**src/rtl/vending_cfg_master.sv**
```systemverilog
// rtl/vending_cfg_master.sv - configuration-bus initiator for the vending machine item table
//
// Turns item-level read/write commands into single-beat psel/pwrite/paddr/pwdata
// transactions, waits for pready (with a bounded timeout), and returns one
// response per command.
//
// Optional feature: define VCFG_READBACK_EN to follow every write with a read of
// the same address; the response then carries the read value and flags a mismatch.
//
// Ports:
//   pclk, prst            clock, synchronous active-high reset
//   session_en / cfg_mode session request in, registered configuration-mode out
//   cmd_*                 command handshake (valid/ready), direction, item, write data
//   psel/pwrite/paddr/pwdata/pready/prdata  configuration bus initiator side
//   rsp_valid/rsp_rdata/rsp_err             one-cycle response pulse, no backpressure
module vending_cfg_master #(
  parameter int  MAX_ITEMS      = 1024,
  parameter int  TIMEOUT_CYCLES = 64,
  localparam int IW             = $clog2(MAX_ITEMS)
) (
  input  logic          pclk,
  input  logic          prst,
  input  logic          session_en,
  output logic          cfg_mode,
  input  logic          cmd_valid,
  output logic          cmd_ready,
  input  logic          cmd_write,
  input  logic [IW-1:0] cmd_item,
  input  logic [31:0]   cmd_wdata,
  output logic          psel,
  output logic          pwrite,
  output logic [14:0]   paddr,
  output logic [31:0]   pwdata,
  input  logic          pready,
  input  logic [31:0]   prdata,
  output logic          rsp_valid,
  output logic [31:0]   rsp_rdata,
  output logic          rsp_err
);

  localparam int CW = $clog2(TIMEOUT_CYCLES + 1);

  typedef enum logic [1:0] {IDLE, ACCESS, RECOVER} state_t;

  state_t        state_q, state_d;
  logic          cfg_mode_q, cfg_mode_d;
  logic          cmd_ready_q, cmd_ready_d;
  logic          psel_q, psel_d;
  logic          pwrite_q, pwrite_d;
  logic [14:0]   paddr_q, paddr_d;
  logic [31:0]   pwdata_q, pwdata_d;
  logic          rsp_valid_q, rsp_valid_d;
  logic [31:0]   rsp_rdata_q, rsp_rdata_d;
  logic          rsp_err_q, rsp_err_d;
  logic [CW-1:0] cnt_q, cnt_d;
`ifdef VCFG_READBACK_EN
  logic          rb_pend_q, rb_pend_d;  // write beat done, readback beat still to issue
  logic          rb_chk_q, rb_chk_d;    // current beat is the readback of a write
  logic [31:0]   wr_data_q, wr_data_d;
`endif

  always_comb begin
    state_d     = state_q;
    psel_d      = psel_q;
    pwrite_d    = pwrite_q;
    paddr_d     = paddr_q;
    pwdata_d    = pwdata_q;
    rsp_valid_d = 1'b0;
    rsp_rdata_d = rsp_rdata_q;
    rsp_err_d   = rsp_err_q;
    cnt_d       = cnt_q;
`ifdef VCFG_READBACK_EN
    rb_pend_d   = rb_pend_q;
    rb_chk_d    = rb_chk_q;
    wr_data_d   = wr_data_q;
`endif
    // A session may only end once the machine is back in IDLE.
    cfg_mode_d = (state_q == IDLE) ? session_en : (cfg_mode_q | session_en);

    case (state_q)
      IDLE: begin
        if (cmd_valid && cmd_ready_q) begin
          if (32'(cmd_item) >= 32'(MAX_ITEMS)) begin
            state_d     = RECOVER;
            rsp_valid_d = 1'b1;
            rsp_err_d   = 1'b1;
            rsp_rdata_d = 32'd0;
          end else begin
            state_d  = ACCESS;
            psel_d   = 1'b1;
            pwrite_d = cmd_write;
            paddr_d  = (15'(cmd_item) + 15'd1) << 2;
            pwdata_d = cmd_write ? cmd_wdata : 32'd0;
            cnt_d    = '0;
          end
        end
      end
      ACCESS: begin
        if (pready) begin
          state_d = RECOVER;
          psel_d  = 1'b0;
          cnt_d   = '0;
`ifdef VCFG_READBACK_EN
          if (pwrite_q) begin
            rb_pend_d = 1'b1;
          end else begin
            rsp_valid_d = 1'b1;
            rsp_rdata_d = prdata;
            rsp_err_d   = rb_chk_q && (prdata != wr_data_q);
            rb_chk_d    = 1'b0;
          end
`else
          rsp_valid_d = 1'b1;
          rsp_rdata_d = pwrite_q ? 32'd0 : prdata;
          rsp_err_d   = 1'b0;
`endif
        end else if (cnt_q == CW'(TIMEOUT_CYCLES - 1)) begin
          // This edge is the TIMEOUT_CYCLES-th one sampled with pready low.
          state_d     = RECOVER;
          psel_d      = 1'b0;
          cnt_d       = '0;
          rsp_valid_d = 1'b1;
          rsp_err_d   = 1'b1;
          rsp_rdata_d = 32'd0;
`ifdef VCFG_READBACK_EN
          rb_chk_d    = 1'b0;
`endif
        end else begin
          cnt_d = cnt_q + CW'(1);
        end
      end
      RECOVER: begin
        // Let the slave's lingering pready drop before the next beat.
        if (!pready) begin
          state_d = IDLE;
`ifdef VCFG_READBACK_EN
          if (rb_pend_q) begin
            state_d   = ACCESS;
            psel_d    = 1'b1;
            pwrite_d  = 1'b0;
            pwdata_d  = 32'd0;
            wr_data_d = pwdata_q;
            rb_pend_d = 1'b0;
            rb_chk_d  = 1'b1;
          end
`endif
        end
      end
      default: state_d = IDLE;
    endcase

    // Registered ready must already reflect the state being entered, so a
    // command is never accepted twice.
    cmd_ready_d = (state_d == IDLE) && cfg_mode_d && !pready;
  end

  always_ff @(posedge pclk) begin
    if (prst) begin
      state_q     <= IDLE;
      cfg_mode_q  <= 1'b0;
      cmd_ready_q <= 1'b0;
      psel_q      <= 1'b0;
      pwrite_q    <= 1'b0;
      paddr_q     <= 15'd0;
      pwdata_q    <= 32'd0;
      rsp_valid_q <= 1'b0;
      rsp_rdata_q <= 32'd0;
      rsp_err_q   <= 1'b0;
      cnt_q       <= '0;
`ifdef VCFG_READBACK_EN
      rb_pend_q   <= 1'b0;
      rb_chk_q    <= 1'b0;
      wr_data_q   <= 32'd0;
`endif
    end else begin
      state_q     <= state_d;
      cfg_mode_q  <= cfg_mode_d;
      cmd_ready_q <= cmd_ready_d;
      psel_q      <= psel_d;
      pwrite_q    <= pwrite_d;
      paddr_q     <= paddr_d;
      pwdata_q    <= pwdata_d;
      rsp_valid_q <= rsp_valid_d;
      rsp_rdata_q <= rsp_rdata_d;
      rsp_err_q   <= rsp_err_d;
      cnt_q       <= cnt_d;
`ifdef VCFG_READBACK_EN
      rb_pend_q   <= rb_pend_d;
      rb_chk_q    <= rb_chk_d;
      wr_data_q   <= wr_data_d;
`endif
    end
  end

  assign cfg_mode  = cfg_mode_q;
  assign cmd_ready = cmd_ready_q;
  assign psel      = psel_q;
  assign pwrite    = pwrite_q;
  assign paddr     = paddr_q;
  assign pwdata    = pwdata_q;
  assign rsp_valid = rsp_valid_q;
  assign rsp_rdata = rsp_rdata_q;
  assign rsp_err   = rsp_err_q;

endmodule
```
**config.mk**
```make
export PLATFORM = ihp-sg13g2
export DESIGN_NAME = vending_cfg_master
export DESIGN_NICKNAME = d
export VERILOG_FILES = /design/src/rtl/vending_cfg_master.sv
export SDC_FILE = /design/constraint.sdc
export NUM_CORES = 1
export LEC_CHECK = 0
export ABC_AREA = 1
export BUFFER_PORTS_ARGS = -buffer_cell sg13g2_buf_2
export CAP_MARGIN = 10
export CORE_MARGIN = 20
export CORE_UTILIZATION = 42
export CTS_CLUSTER_DIAMETER = 120
export DETAILED_ROUTE_END_ITERATION = 6
export GPL_TIMING_DRIVEN = 0
export PLACE_DENSITY_LB_ADDON = 0.15
export SLEW_MARGIN = 20
export SYNTH_ARGS = -nofsm -noshare
export SYNTH_HDL_FRONTEND = slang
export SYNTH_SLANG_ARGS = --single-unit
```
**constraint.sdc**
```tcl
create_clock -name pclk -period 1.42 [get_ports pclk]
set_input_delay 0.142 -clock pclk [delete_from_list [all_inputs] [get_ports pclk]]
set_output_delay 0.142 -clock pclk [all_outputs]
set_load 0.005 [all_outputs]
```
==> results of run 1 <==
-- area by class of cell --
cell class	instances	area share
Sequential cell	90	0.403
Multi-Input combinational cell	290	0.241
Timing Repair Buffer	232	0.219
Tie cell	94	0.0623
Clock buffer	17	0.0358
Buffer	33	0.0277
Inverter	15	0.00779
Clock inverter	6	0.00298
-- cells in the mapped netlist (5+ instances only) --
cell type / instances / area (sq um)
sg13g2_nor2b_1: 36 / 327
sg13g2_inv_1: 15 / 81.6
sg13g2_o21ai_1: 15 / 136
sg13g2_nand2_1: 53 / 385
sg13g2_nand3_1: 39 / 354
sg13g2_buf_1: 28 / 203
sg13g2_a21oi_1: 21 / 191
sg13g2_nor2_1: 43 / 312
sg13g2_a22oi_1: 33 / 358
sg13g2_nand2_2: 30 / 327
sg13g2_xnor2_1: 5 / 72.6
sg13g2_dfrbpq_1: 90 / 4410
-- layout by cell type (no fill, tap or decap), types with 19 or more instances in the layout --
master / instances
sg13g2_nand3_1: 39
sg13g2_a22oi_1: 33
sg13g2_buf_2: 168
sg13g2_dlygate4sd3_1: 36
sg13g2_nor2b_1: 36
sg13g2_tiehi: 90
sg13g2_nor2_1: 42
sg13g2_nand2_2: 31
sg13g2_dfrbpq_1: 88
sg13g2_buf_1: 49
sg13g2_buf_8: 23
sg13g2_a21oi_1: 21
sg13g2_nand2_1: 52
sg13g2_inv_1: 19
-- metrics by stage --
stage,hold WS [ps],TNS (ps),util
after CTS,1.45,0,0.639
after detailed placement,289,-11690,0.572
after global placement,286,0,0.560
after floorplan,214,0,-
after global routing,11.9,0,0.643
final,16.1,0,0.643
-- per-layer routing --
| metal | vias to the layer above | wire length (microns) | global-route usage |
|---|---|---|---|
| Metal4 | 0 | 273 | 0.00285 |
| Metal1 | 2096 | - | - |
| Metal2 | 1722 | 10200 | 0.215 |
| Metal3 | 33 | 7990 | 0.129 |
| Metal5 | - | 0 | 0 |
-- repair_timing --
item | CTS | global route
hold buffers | 36 | 0
hold endpoints to repair | 36 | 0
gates resized for setup | 19 | 13
setup endpoints to repair | 57 | 59
pin swaps | 3 | 3
setup buffers | 7 | 2
-- cells by family (layout without fill, tap and decap cells) --
| family | Yosys count | count (layout) | synth area share |
|---|---|---|---|
| compound gates | 70 | 70 | 0.0941 |
| xor+xnor | 6 | 6 | 0.0117 |
| simple gates | 214 | 214 | 0.248 |
| buf+inv | 48 | 303 | 0.0510 |
| flops | 90 | 90 | 0.594 |
| other cells | 2 | 94 | 0.00195 |
-- worst max-delay path: cells and delay by family (launching register included) --
| kind | cells | cell delay, ps |
|---|---|---|
| flops | 1 | 190 |
| buf+inv | 5 | 440 |
| simple gates | 8 | 570 |
-- flip-flops by register name, summed over array words and instances (netlist names), 2 cells and up --
signal     flops
pwdata        32
rsp_rdata     32
paddr         11
cnt_q          7
state_q        2
-- where the power goes --
part	internal [mW]	switching, mW
sequential	3.46	0.0101
clock	0.863	0.655
combinational	0.184	0.164
total	4.51	0.829
-- how the worst max path moves through the flow --
stage          depth (start not counted)                    endpoint  slack (ps)
6_report                              13  rsp_rdata[21]$_SDFFE_PP0P_          80
3_3_place_gp                          10  rsp_rdata[20]$_SDFFE_PP0P_          80
2_1_floorplan                         10   rsp_rdata[0]$_SDFFE_PP0P_         240
3_5_place_dp                          12  rsp_rdata[23]$_SDFFE_PP0P_        -400
5_1_grt                               13  rsp_rdata[23]$_SDFFE_PP0P_         0.6
4_1_cts                               13  rsp_rdata[23]$_SDFFE_PP0P_          10
==> results.md, run 1 <==
- The run finished, with violations left.
- The checks that failed: fanout limit.
- Summing over every cut layer, the via total after detailed routing is just under 4,000.
- The top-level I/O count is ~170.
- The cell count after synthesis is 430.
- The residual DRC count is 0.
- For this design the static power due to leakage is 446 nW.
- The final worst clock skew is approximately 3.3 ps.
- The number of vias per cell after detailed routing is approximately 5.0.
- The number of violations reported at the end of detailed-routing iteration 0 is around 170.
- The primary flip-flop cell chosen by synthesis mapping is sg13g2_dfrbpq_1.
- The maximum number of pins on one net before global-route repair is 17.
- The net total in the final layout is about 850.
- The overall power consumption is approximately 5.3 mW.
- The insertion delay to the later sink of the worst-skew pair is roughly 340 ps.
- Across all setup checks in the final design, the least slack found is between 80 and 90 ps.
- The hold-critical path depth is 3.
- The CTS tree is done.
- The tree built by TritonCTS fans out to 90 sinks.
- Global routing finished with a remaining overflow of 0.
- The maximum fanout along the worst path is 8.
- The worst register-to-register path begins at cnt_q[0]$_SDFFE_PP0P_.
- The number of warnings reported in the yosys synthesis log is 1.
- The critical path is of the reg -> reg type.
- Across all register-to-register paths, the minimum setup slack is about 85 ps.
- STA puts the critical path data required time at 1640 ps.
- Dividing the detail-routed wire length by the instance count gives between 20 and 25 microns.
- The relative area change from synthesis to final layout is 47.3%.
- The placed cell count is just over 700.
- Counting the fill cells in the layout gives about 900.
- Averaged over all synthesized cells, the footprint is between 15 and 20 sq um.
- The congestion estimate from routability-driven global placement came to 0.562.
- The placeable core region is 17,000 sq um.
- The tool flagged a number of max-cap violations equal to 0.
- Setup repair after global routing left no endpoint under its margin.
- The endpoint identified for the worst register-to-register timing path is rsp_rdata[21]$_SDFFE_PP0P_.
- The buffer cell driving the clock tree root is sg13g2_buf_4.
- The total track usage is 0.0842.
- The max-slew violation total from the final report is 0.
- The critical path goes through nand2_2, nor3_2, nand4_1, nand2_1, nand2_1, buf_4, buf_8, nor2_2, buf_2, buf_8, buf_8, nand2_2, nand2_1.
- For this configuration, the core starts out at a cell density of 0.436.
- The detail route stage leaves a number of antenna-violating nets equal to 0.
- The critical path arrival is 1550 ps.
- The row count is 34.
- Buffers placed on the I/O ports in this run total 159.
- For this floorplan the total number of well-tap instances is 0.
- The power per cell area is between 400 and 500 nW/um^2.
- Before CTS, the worst setup slack after placement is -399 ps.
- Derived from the worst setup path, the maximum achievable clock frequency is about 0.75 GHz.
- The sequential cell area is 4410 sq um.
- The H-tree level count is 4.
- The cell area reported after detailed placement is ~9700 sq um.
- The final-report hold violation count is 0.
- The multi-input combinational cells in the finished layout cover a total of 2630 sq um.
- Counting the buffers created by CTS gives 17.
- The worst-path cell with the longest stage delay is sg13g2_dfrbpq_2.
- The half-perimeter wire length of the detailed placement result is ~14 mm.
- In this run the most critical hold path is launched from cmd_item[8].
- The number of antenna violations at the first check in global routing came to 0.
- The minimum period implied by the final worst setup slack is 1340 ps.
- For this run, the register share of the synthesized area comes to 0.594.
- The worst hold path terminates at paddr[12]$_SDFFE_PP0P_.
- In this run the tightest slew margin relative to its limit is 0.881.
- The synthesized design contains 90 register bits.
- The count of cell types in the netlist is 25.
- The count of non-filler cells in the finished layout is approximately 780.
- The global-route wire length before repair is 28.5 mm.
- For this run, the slowest stage of the critical path takes around 190 ps.
- From left edge to right edge, the die measures around 170 microns.
- In this run the worst hold path is classified as in -> reg.
- Setup violations remaining at the end of the flow were counted as 0.
- The die is 173 microns tall.
- For this run, the detailed router's first-pass iteration total came to 4.
- The post-synthesis instance area is about 7400 sq um.
- The endpoint kind of the worst setup timing path is a flip-flop.
- The final period utilization is 0.940.
- VDD sags by at most approximately 15 mV.
- The fraction of final layout cells with drive strength greater than 1 is 0.302.
- The number of antenna diodes in the final layout is 0.
- The post-route standard cell area excluding fillers is around 11,000 sq um.
- At the pin with the least slew margin, the transition time is between 200 and 300 ps.
- Tracing the worst setup path back leads to its startpoint at cnt_q[0]$_SDFFE_PP0P_.
- The final wirelength is 18.4 mm.
- The cell depth of the worst flop-to-flop path is 13.
- The number of global-route vias before repair is 4,179.
- The die covers 29,900 sq um.
- In this run the deepest clock path goes through 2 buffers.
- After clock tree synthesis, the clock-pin slew on the worst setup and hold paths is approximately 40 ps.
- The number of max-fanout violations in the final report is 1.
- The kind of start point of the critical path is a flip-flop.
Note: power is estimated with default switching activity, not from simulation.
==> inputs of run 2 (changes only) <==
--- a/config.mk
+++ b/config.mk
@@ -8,9 +8,11 @@
 export ABC_AREA = 1
 export BUFFER_PORTS_ARGS = -buffer_cell sg13g2_buf_2
 export CAP_MARGIN = 10
+export CELL_PAD_IN_SITES_DETAIL_PLACEMENT = 0
+export CELL_PAD_IN_SITES_GLOBAL_PLACEMENT = 1
 export CORE_MARGIN = 20
-export CORE_UTILIZATION = 42
-export CTS_CLUSTER_DIAMETER = 120
+export CORE_UTILIZATION = 39
+export CTS_CLUSTER_DIAMETER = 80
 export DETAILED_ROUTE_END_ITERATION = 6
 export GPL_TIMING_DRIVEN = 0
 export PLACE_DENSITY_LB_ADDON = 0.15
==> run 2 against run 1 <==
Compared with the run above: the run still ends with fanout limit unresolved; worst setup slack lost 72 ps; fmax is 5.1% lower; first-iteration DRC count is 19% lower.
==> results.md, run 2 (synthesis results as in run 1) <==
- The placeable core region is 18,200 sq um (was 17,000 sq um).
- RSZ-0062 raised after global routing: yes (was no).
- The CTS tree is done (unchanged).
- The actual slew at the worst max-slew pin came to 323 ps (was 299 ps).
- The half-perimeter wire length of the detailed placement result is 14.9 mm (was 14.2 mm).
- The hold-critical path depth is 3 (unchanged).
- The max-slew violation total from the final report came to 0 (unchanged).
- The overall power consumption was 5.32 mW (was 5.34 mW).
- The count of inserted tapcells came to 0 (unchanged).
- The data required time at the worst endpoint is 1640 ps (about the same).
- The via total after detailed routing was 3,866 (was 3,851).
- The kind of start point of the critical path was a flip-flop (unchanged).
- The TritonCTS buffer count is 17 (unchanged).
- The clock-pin slew of the registers on the worst-case setup and hold paths is 40 ps (about the same).
- The number of violations reported at the end of detailed-routing iteration 0 is 134 (was 165).
- The number of vias per cell after detailed routing is 4.92 (was 4.96).
- The maximum fanout along the worst path came to 7 (was 8).
- The fraction of final layout cells with drive strength greater than 1 came to 0.310 (was 0.302).
- The die footprint is 31,700 sq um (was 29,900 sq um).
- The remaining global-route overflow is 0 (unchanged).
- The reported max-cap violation count was 0 (unchanged).
- Run status: finished, violations left (unchanged).
- The type of the worst min-delay path is in -> reg (unchanged).
- The final total negative setup slack is 0 ps (unchanged).
- The endpoint kind of the worst setup timing path is a flip-flop (unchanged).
- The amount of wire on Metal4 after detailed routing is 280 microns (was 273 microns).
- The global-route wire length before repair is 28.4 mm (was 28.5 mm).
- The maximum number of pins on one net before global-route repair is 17 (unchanged).
- The buffer cell driving the clock tree root is sg13g2_buf_4 (unchanged).
- The total of endpoints with negative setup slack in the final report is 0 (unchanged).
- The worst slew margin relative to its limit came to 0.871 (was 0.881).
- The routability congestion estimate from global placement came to 0.588 (was 0.562).
- The total routed wire length on the Metal2 layer came to 10.6 mm (was 10.2 mm).
- The residual DRC count is 0 (unchanged).
- The total length of routed Metal3 wires is 7.97 mm (was 7.99 mm).
- The power per cell area is 482 nW/um^2 (was 488 nW/um^2).
- The maximum VDD drop is 9.02 mV (was 15.0 mV).
- The total track usage is 0.0803 (was 0.0842).
- The leakage power figure was 515 nW (was 446 nW).
- The final worst clock skew is 4.31 ps (was 3.34 ps).
- The final wirelength is 18.9 mm (was 18.4 mm).
- The final antenna diode count is 0 (unchanged).
- Violations in the final reports: fanout limit (unchanged).
- The final period utilization is 0.991 (was 0.940).
- The total of fill cells in the finished design is 1,011 (was 910).
- The number of detailed-route iterations in the first pass was 4 (unchanged).
- The net total in the final layout was 862 (was 853).
- The setup slack of the critical path after layout was 12.5 ps (was 84.9 ps).
- The insertion delay to the later sink of the worst-skew pair is 330 ps (was 340 ps).
- The minimum period implied by the final worst setup slack was 1410 ps (was 1340 ps).
- The relative area change from synthesis to final layout came to 48.4% (was 47.3%).
- The number of max-fanout violations in the final report was 1 (unchanged).
- The fmax is 0.710 GHz (was 0.749 GHz).
- The wire length per cell is 24.0 microns (was 23.7 microns).
- The top-level I/O count is 165 (unchanged).
- The final-report hold violation count was 0 (unchanged).
- The effective utilization at floorplan was 0.408 (was 0.436).
- The cell depth of the worst flop-to-flop path is 14 (was 13).
- The row count was 35 (was 34).
- The buffer depth of the longest clock path is 2 (unchanged).
- The H-tree level count was 4 (unchanged).
- The count of antenna-violating nets left after detailed routing is 0 (unchanged).
- The type of the worst setup path is reg -> reg (unchanged).
- The worst setup timing slack at the placement stage is -403 ps (was -399 ps).
- The number of global-route vias before repair is 4,144 (was 4,179).
- The number of clock sinks is 90 (unchanged).
- The die outline width is 178 microns (was 173 microns).
- Most frequent cells in the layout: 166 x sg13g2_buf_2, 90 x sg13g2_tiehi, 88 x sg13g2_dfrbpq_1 (was 168 x sg13g2_buf_2, 90 x sg13g2_tiehi, 88 x sg13g2_dfrbpq_1).
- The count of input and output buffers is 159 (unchanged).
- The number of antenna violations at the first check in global routing came to 0 (unchanged).
- The most common library cell in the layout ignoring fill and taps is sg13g2_buf_2 (unchanged).
- The y dimension of the die came to 178 microns (was 173 microns).
- The critical path arrival is 1620 ps (was 1550 ps).
run 2: cell types whose count changed in the layout (fill, tap and decap cells not counted), sizes merged:
| cell | before | now |
|---|---|---|
| dlygate4sd3 | 36 | 26 |
| buf | 246 | 265 |
run 2: critical path, cell delays in order, from the launching register on:
cell	delay, ps
sg13g2_dfrbpq_2	190
sg13g2_nand2_2	60
sg13g2_nor3_2	100
sg13g2_nand4_1	140
sg13g2_buf_1	110
sg13g2_nand2_2	30
sg13g2_nand2_2	50
sg13g2_buf_8	90
sg13g2_buf_16	70
sg13g2_nor2_2	80
sg13g2_buf_2	110
sg13g2_buf_2	80
sg13g2_buf_1	70
sg13g2_nand2_1	70
sg13g2_nand2_1	40
run 2: path summary, 6_finish.rpt:
path	endpoint	start	slack (ps)
worst max-delay path	rsp_rdata[15]$_SDFFE_PP0P_	cnt_q[1]$_SDFFE_PP0P_	10
worst min-delay path	pwdata[1]$_SDFFE_PP0P_	cmd_wdata[1]	9
worst min register to register	cnt_q[6]$_SDFFE_PP0P_	cnt_q[6]$_SDFFE_PP0P_	300
worst max register to register	rsp_rdata[15]$_SDFFE_PP0P_	cnt_q[1]$_SDFFE_PP0P_	10
run 2: area by class of cell:
type                       count  area [sq um]  share of cell area
clock inverter                 6          32.7             0.00296
sequential                    90          4410               0.400
timing repair buffer         243          2490               0.226
clock buffer                  17           392              0.0355
multi-input combinational    290          2670               0.243
buffer                        31           259              0.0235
tie                           94           682              0.0619
inverter                      15          87.1             0.00790
run 2: repair_timing:
| item | CTS | global route |
|---|---|---|
| resized for setup | 18 | 30 |
| hold buffers | 24 | 2 |
| setup endpoints to repair | 57 | 56 |
| setup buffers | 16 | 16 |
| pin swaps | 4 | 4 |
| hold endpoints to repair | 24 | 2 |
run 2: where the power goes:
part	internal [mW]	total [mW]	switching, mW
logic	0.171	0.336	0.164
registers	3.46	3.47	0.0102
clock network	0.862	1.51	0.647
run 2: layer usage:
layer / track usage / vias up / part of all wire
Metal5: 0 / - / 0
Metal4: 0 / 0 / 0.015
Metal2: 0.209 / 1693 / 0.56
Metal3: 0.122 / 57 / 0.42
Metal1: - / 2116 / -
run 2: per-stage QoR:
stage                util  instance area (sq um)  hold slack, ps  cells
finish              0.605                  11000            9.34    786
detailed placement  0.535                   9740             282    709
CTS                 0.590                  10800           0.211    772
global placement    0.523                   9540             285    681
floorplan               -                   8100             214    522
global route        0.605                  11000            1.29    786
==> inputs of run 3 (changes only) <==
--- a/config.mk
+++ b/config.mk
@@ -16,6 +16,7 @@
 export DETAILED_ROUTE_END_ITERATION = 6
 export GPL_TIMING_DRIVEN = 0
 export PLACE_DENSITY_LB_ADDON = 0.15
+export SETUP_SLACK_MARGIN = 0.4
 export SLEW_MARGIN = 20
 export SYNTH_ARGS = -nofsm -noshare
 export SYNTH_HDL_FRONTEND = slang
==> run 3 against run 2 <==
Compared with the run above: the run ends with fanout limit, setup timing unresolved; final area increased by 9.9%; die area stayed put; non-clock buffer count up 31; largest cell class unchanged; highest routed layer unchanged.
==> results.md, run 3 (synthesis results as in run 1) <==
- Run status: finished, violations left (unchanged).
- Violations in the final reports: fanout limit, setup timing (was fanout limit).
- The via total after detailed routing is 3,929 (was 3,866).
- The final total negative setup slack is -294 ps (was 0 ps).
- The cell repeated most along the worst path is sg13g2_buf_1 (was sg13g2_nand2_2).
- The count of non-filler cells in the finished layout is 826 (was 786).
- The post-route standard cell area excluding fillers is 12,100 sq um (was 11,000 sq um).
- The actual slew at the worst max-slew pin is 303 ps (was 323 ps).
- The y dimension of the die is 178 microns (unchanged).
- Cells along the critical path: nand2_2, nor3_2, nand4_1, buf_1, buf_1, buf_1, buf_1, buf_1, buf_1, buf_1, buf_1, buf_1, buf_1, buf_1, buf_1, nand3_1, nand3_1, nor2_1 (was nand2_2, nor3_2, nand4_1, buf_1, nand2_2, nand2_2, buf_8, buf_16, nor2_2, buf_2, buf_2, buf_1, nand2_1, nand2_1).
- The most common library cell in the layout ignoring fill and taps is sg13g2_buf_2 (unchanged).
- The maximum number of pins on one net before global-route repair was 17 (unchanged).
- The number of global-route vias before repair came to 4,271 (was 4,144).
- The number of gates on the worst path with buffers counted is 18 (was 14).
- The buffer cell driving the clock tree root is sg13g2_buf_4 (unchanged).
- The TritonCTS buffer count was 17 (unchanged).
- The hold-critical path depth is 3 (unchanged).
- The endpoint kind of the worst setup timing path is a flip-flop (unchanged).
- The number of vias per cell after detailed routing is 4.76 (was 4.92).
- The count of antenna-violating nets left after detailed routing is 0 (unchanged).
- The number of antenna violations at the first check in global routing came to 0 (unchanged).
- The die footprint is 31,700 sq um (unchanged).
- The power per cell area came to 453 nW/um^2 (was 482 nW/um^2).
- The type of the worst setup path is reg -> reg (unchanged).
- The half-perimeter wire length of the detailed placement result came to 14.5 mm (was 14.9 mm).
- The final wirelength was 19.5 mm (was 18.9 mm).
- The buffer depth of the longest clock path is 2 (unchanged).
- The count of inserted tapcells is 0 (unchanged).
- The total routed wire length on the Metal2 layer came to 10.8 mm (was 10.6 mm).
- The cell area reported after detailed placement is 9760 sq um (was 9740 sq um).
- The total of endpoints with negative setup slack in the final report is 2 (was 0).
- The kind of cell with the highest combined delay on the critical path is buffers and inverters (was simple AND/OR/NAND/NOR gates).
- The worst-path cell with the longest stage delay is sg13g2_dfrbpq_2 (unchanged).
- The insertion delay to the later sink of the worst-skew pair is 340 ps (was 330 ps).
- The remaining global-route overflow came to 0 (unchanged).
- The minimum period implied by the final worst setup slack is 1600 ps (was 1410 ps).
- RSZ-0062 raised after global routing: yes (unchanged).
- The relative area change from synthesis to final layout came to 63.2% (was 48.4%).
- The net total in the final layout came to 893 (was 862).
- The row count is 35 (unchanged).
- The maximum fanout along the worst path is 2 (was 7).
- The final period utilization is 1.12 (was 0.991).
- The placed cell count came to 709 (unchanged).
- The clock-pin slew of the registers on the worst-case setup and hold paths was 40 ps (about the same).
- The H-tree level count is 4 (unchanged).
- The number of max-fanout violations in the final report is 1 (unchanged).
- The top-level I/O count is 165 (unchanged).
- The fmax is 0.626 GHz (was 0.710 GHz).
- The die outline width is 178 microns (unchanged).
- The number of buffer and inverter stages on the critical path is 12 (was 6).
- The number of clock sinks is 90 (unchanged).
- The number of violations reported at the end of detailed-routing iteration 0 is 153 (was 134).
- The count of input and output buffers is 159 (unchanged).
- The reported max-cap violation count is 0 (unchanged).
- The worst slew margin relative to its limit was 0.879 (was 0.871).
- The kind of start point of the critical path is a flip-flop (unchanged).
- The total track usage is 0.0815 (was 0.0803).
- The cell depth of the worst flop-to-flop path is 18 (was 14).
- The global-route wire length before repair is 28.7 mm (was 28.4 mm).
- The amount of wire on Metal4 after detailed routing came to 202 microns (was 280 microns).
- The maximum VDD drop is 9.08 mV (was 9.02 mV).
- The number of detailed-route iterations in the first pass is 4 (unchanged).
- The final antenna diode count came to 0 (unchanged).
- The final core utilization is 0.665 (was 0.605).
- The setup slack of the critical path after layout was -177 ps (was 12.5 ps).
- The final-report hold violation count is 0 (unchanged).
- The type of the worst min-delay path is in -> reg (unchanged).
- The total of fill cells in the finished design is 925 (was 1,011).
- The effective utilization at floorplan is 0.408 (unchanged).
- The final worst clock skew is 5.55 ps (was 4.31 ps).
- The fraction of final layout cells with drive strength greater than 1 is 0.357 (was 0.310).
- The wire length per cell is 23.6 microns (was 24.0 microns).
- The max-slew violation total from the final report is 0 (unchanged).
- The routability congestion estimate from global placement is 0.585 (was 0.588).
- The leakage power figure is 476 nW (was 515 nW).
- Most frequent cells in the layout: 167 x sg13g2_buf_2, 90 x sg13g2_tiehi, 86 x sg13g2_dfrbpq_1 (was 166 x sg13g2_buf_2, 90 x sg13g2_tiehi, 88 x sg13g2_dfrbpq_1).
- The overall power consumption is 5.49 mW (was 5.32 mW).
- The critical path arrival is 1820 ps (was 1620 ps).
- The total length of routed Metal3 wires is 8.46 mm (was 7.97 mm).
- The residual DRC count is 0 (unchanged).
- The CTS tree is done (unchanged).
- The data required time at the worst endpoint is 1640 ps (about the same).
- The biggest cell delay along the critical path is 190 ps (about the same).
- The placeable core region is 18,200 sq um (unchanged).
-- run 3: cell count changes in the layout (fill, tap and decap cells not counted), moves of 5 or more --
cell,delta
sg13g2_buf_4,-5
sg13g2_buf_1,+6
sg13g2_a21oi_1,-5
sg13g2_nand2_1,-16
sg13g2_dlygate4sd3_1,+8
sg13g2_buf_16,+8
sg13g2_a21oi_2,+5
sg13g2_buf_8,+22
sg13g2_nand2_2,+16
-- run 3: area by class of cell --
type	count	area (sq um)	area share
inverters	15	94.3	0.00778
plain buffers	33	504	0.0416
flip-flops and latches	90	4420	0.364
clock inverters	6	32.7	0.00269
multi-input cells	290	2770	0.228
tie cells	94	682	0.0563
repair buffers	272	3170	0.261
clock buffers	26	457	0.0377
-- run 3: final timing paths --
path	from	endpoint	slack [ps]
max reg2reg	cnt_q[1]$_SDFFE_PP0P_	cmd_ready$_SDFF_PP0_	-180
max	cnt_q[1]$_SDFFE_PP0P_	cmd_ready$_SDFF_PP0_	-180
min reg2reg	rsp_err$_SDFFE_PP0P_	rsp_err$_SDFFE_PP0P_	300
min	cmd_wdata[30]	pwdata[30]$_SDFFE_PP0P_	10
-- run 3: per-stage QoR --
stage	hold slack (ps)	worst slack, ps
finish	12.3	-177
global route	2.71	-285
CTS	0.934	-104
detailed placement	287	-320
global placement	284	100
floorplan	214	255
-- run 3: repair_timing --
action	CTS	global route
endpoints found under the hold margin	33	1
setup buffers	42	9
pin swaps	14	15
resized for setup	102	32
endpoints found under the setup margin	82	79
hold buffers	33	1
-- run 3: report_power, final --
| part | internal [mW] | switching (mW) |
|---|---|---|
| registers | 3.46 | 0.0106 |
| clock network | 0.934 | 0.694 |
| logic | 0.216 | 0.175 |
-- run 3: worst register-to-register path, delay by kind of cell, from the launching register on --
kind,cells,stage delay [ps]
simple gates,6,480
flops,1,190
buf+inv,12,800
-- run 3: routing by layer --
metal,GRT usage,up-vias,share of wire
Metal1,-,2194,-
Metal2,0.210,1711,0.56
Metal3,0.126,24,0.43
Metal4,0,0,0.010
Metal5,0,-,0
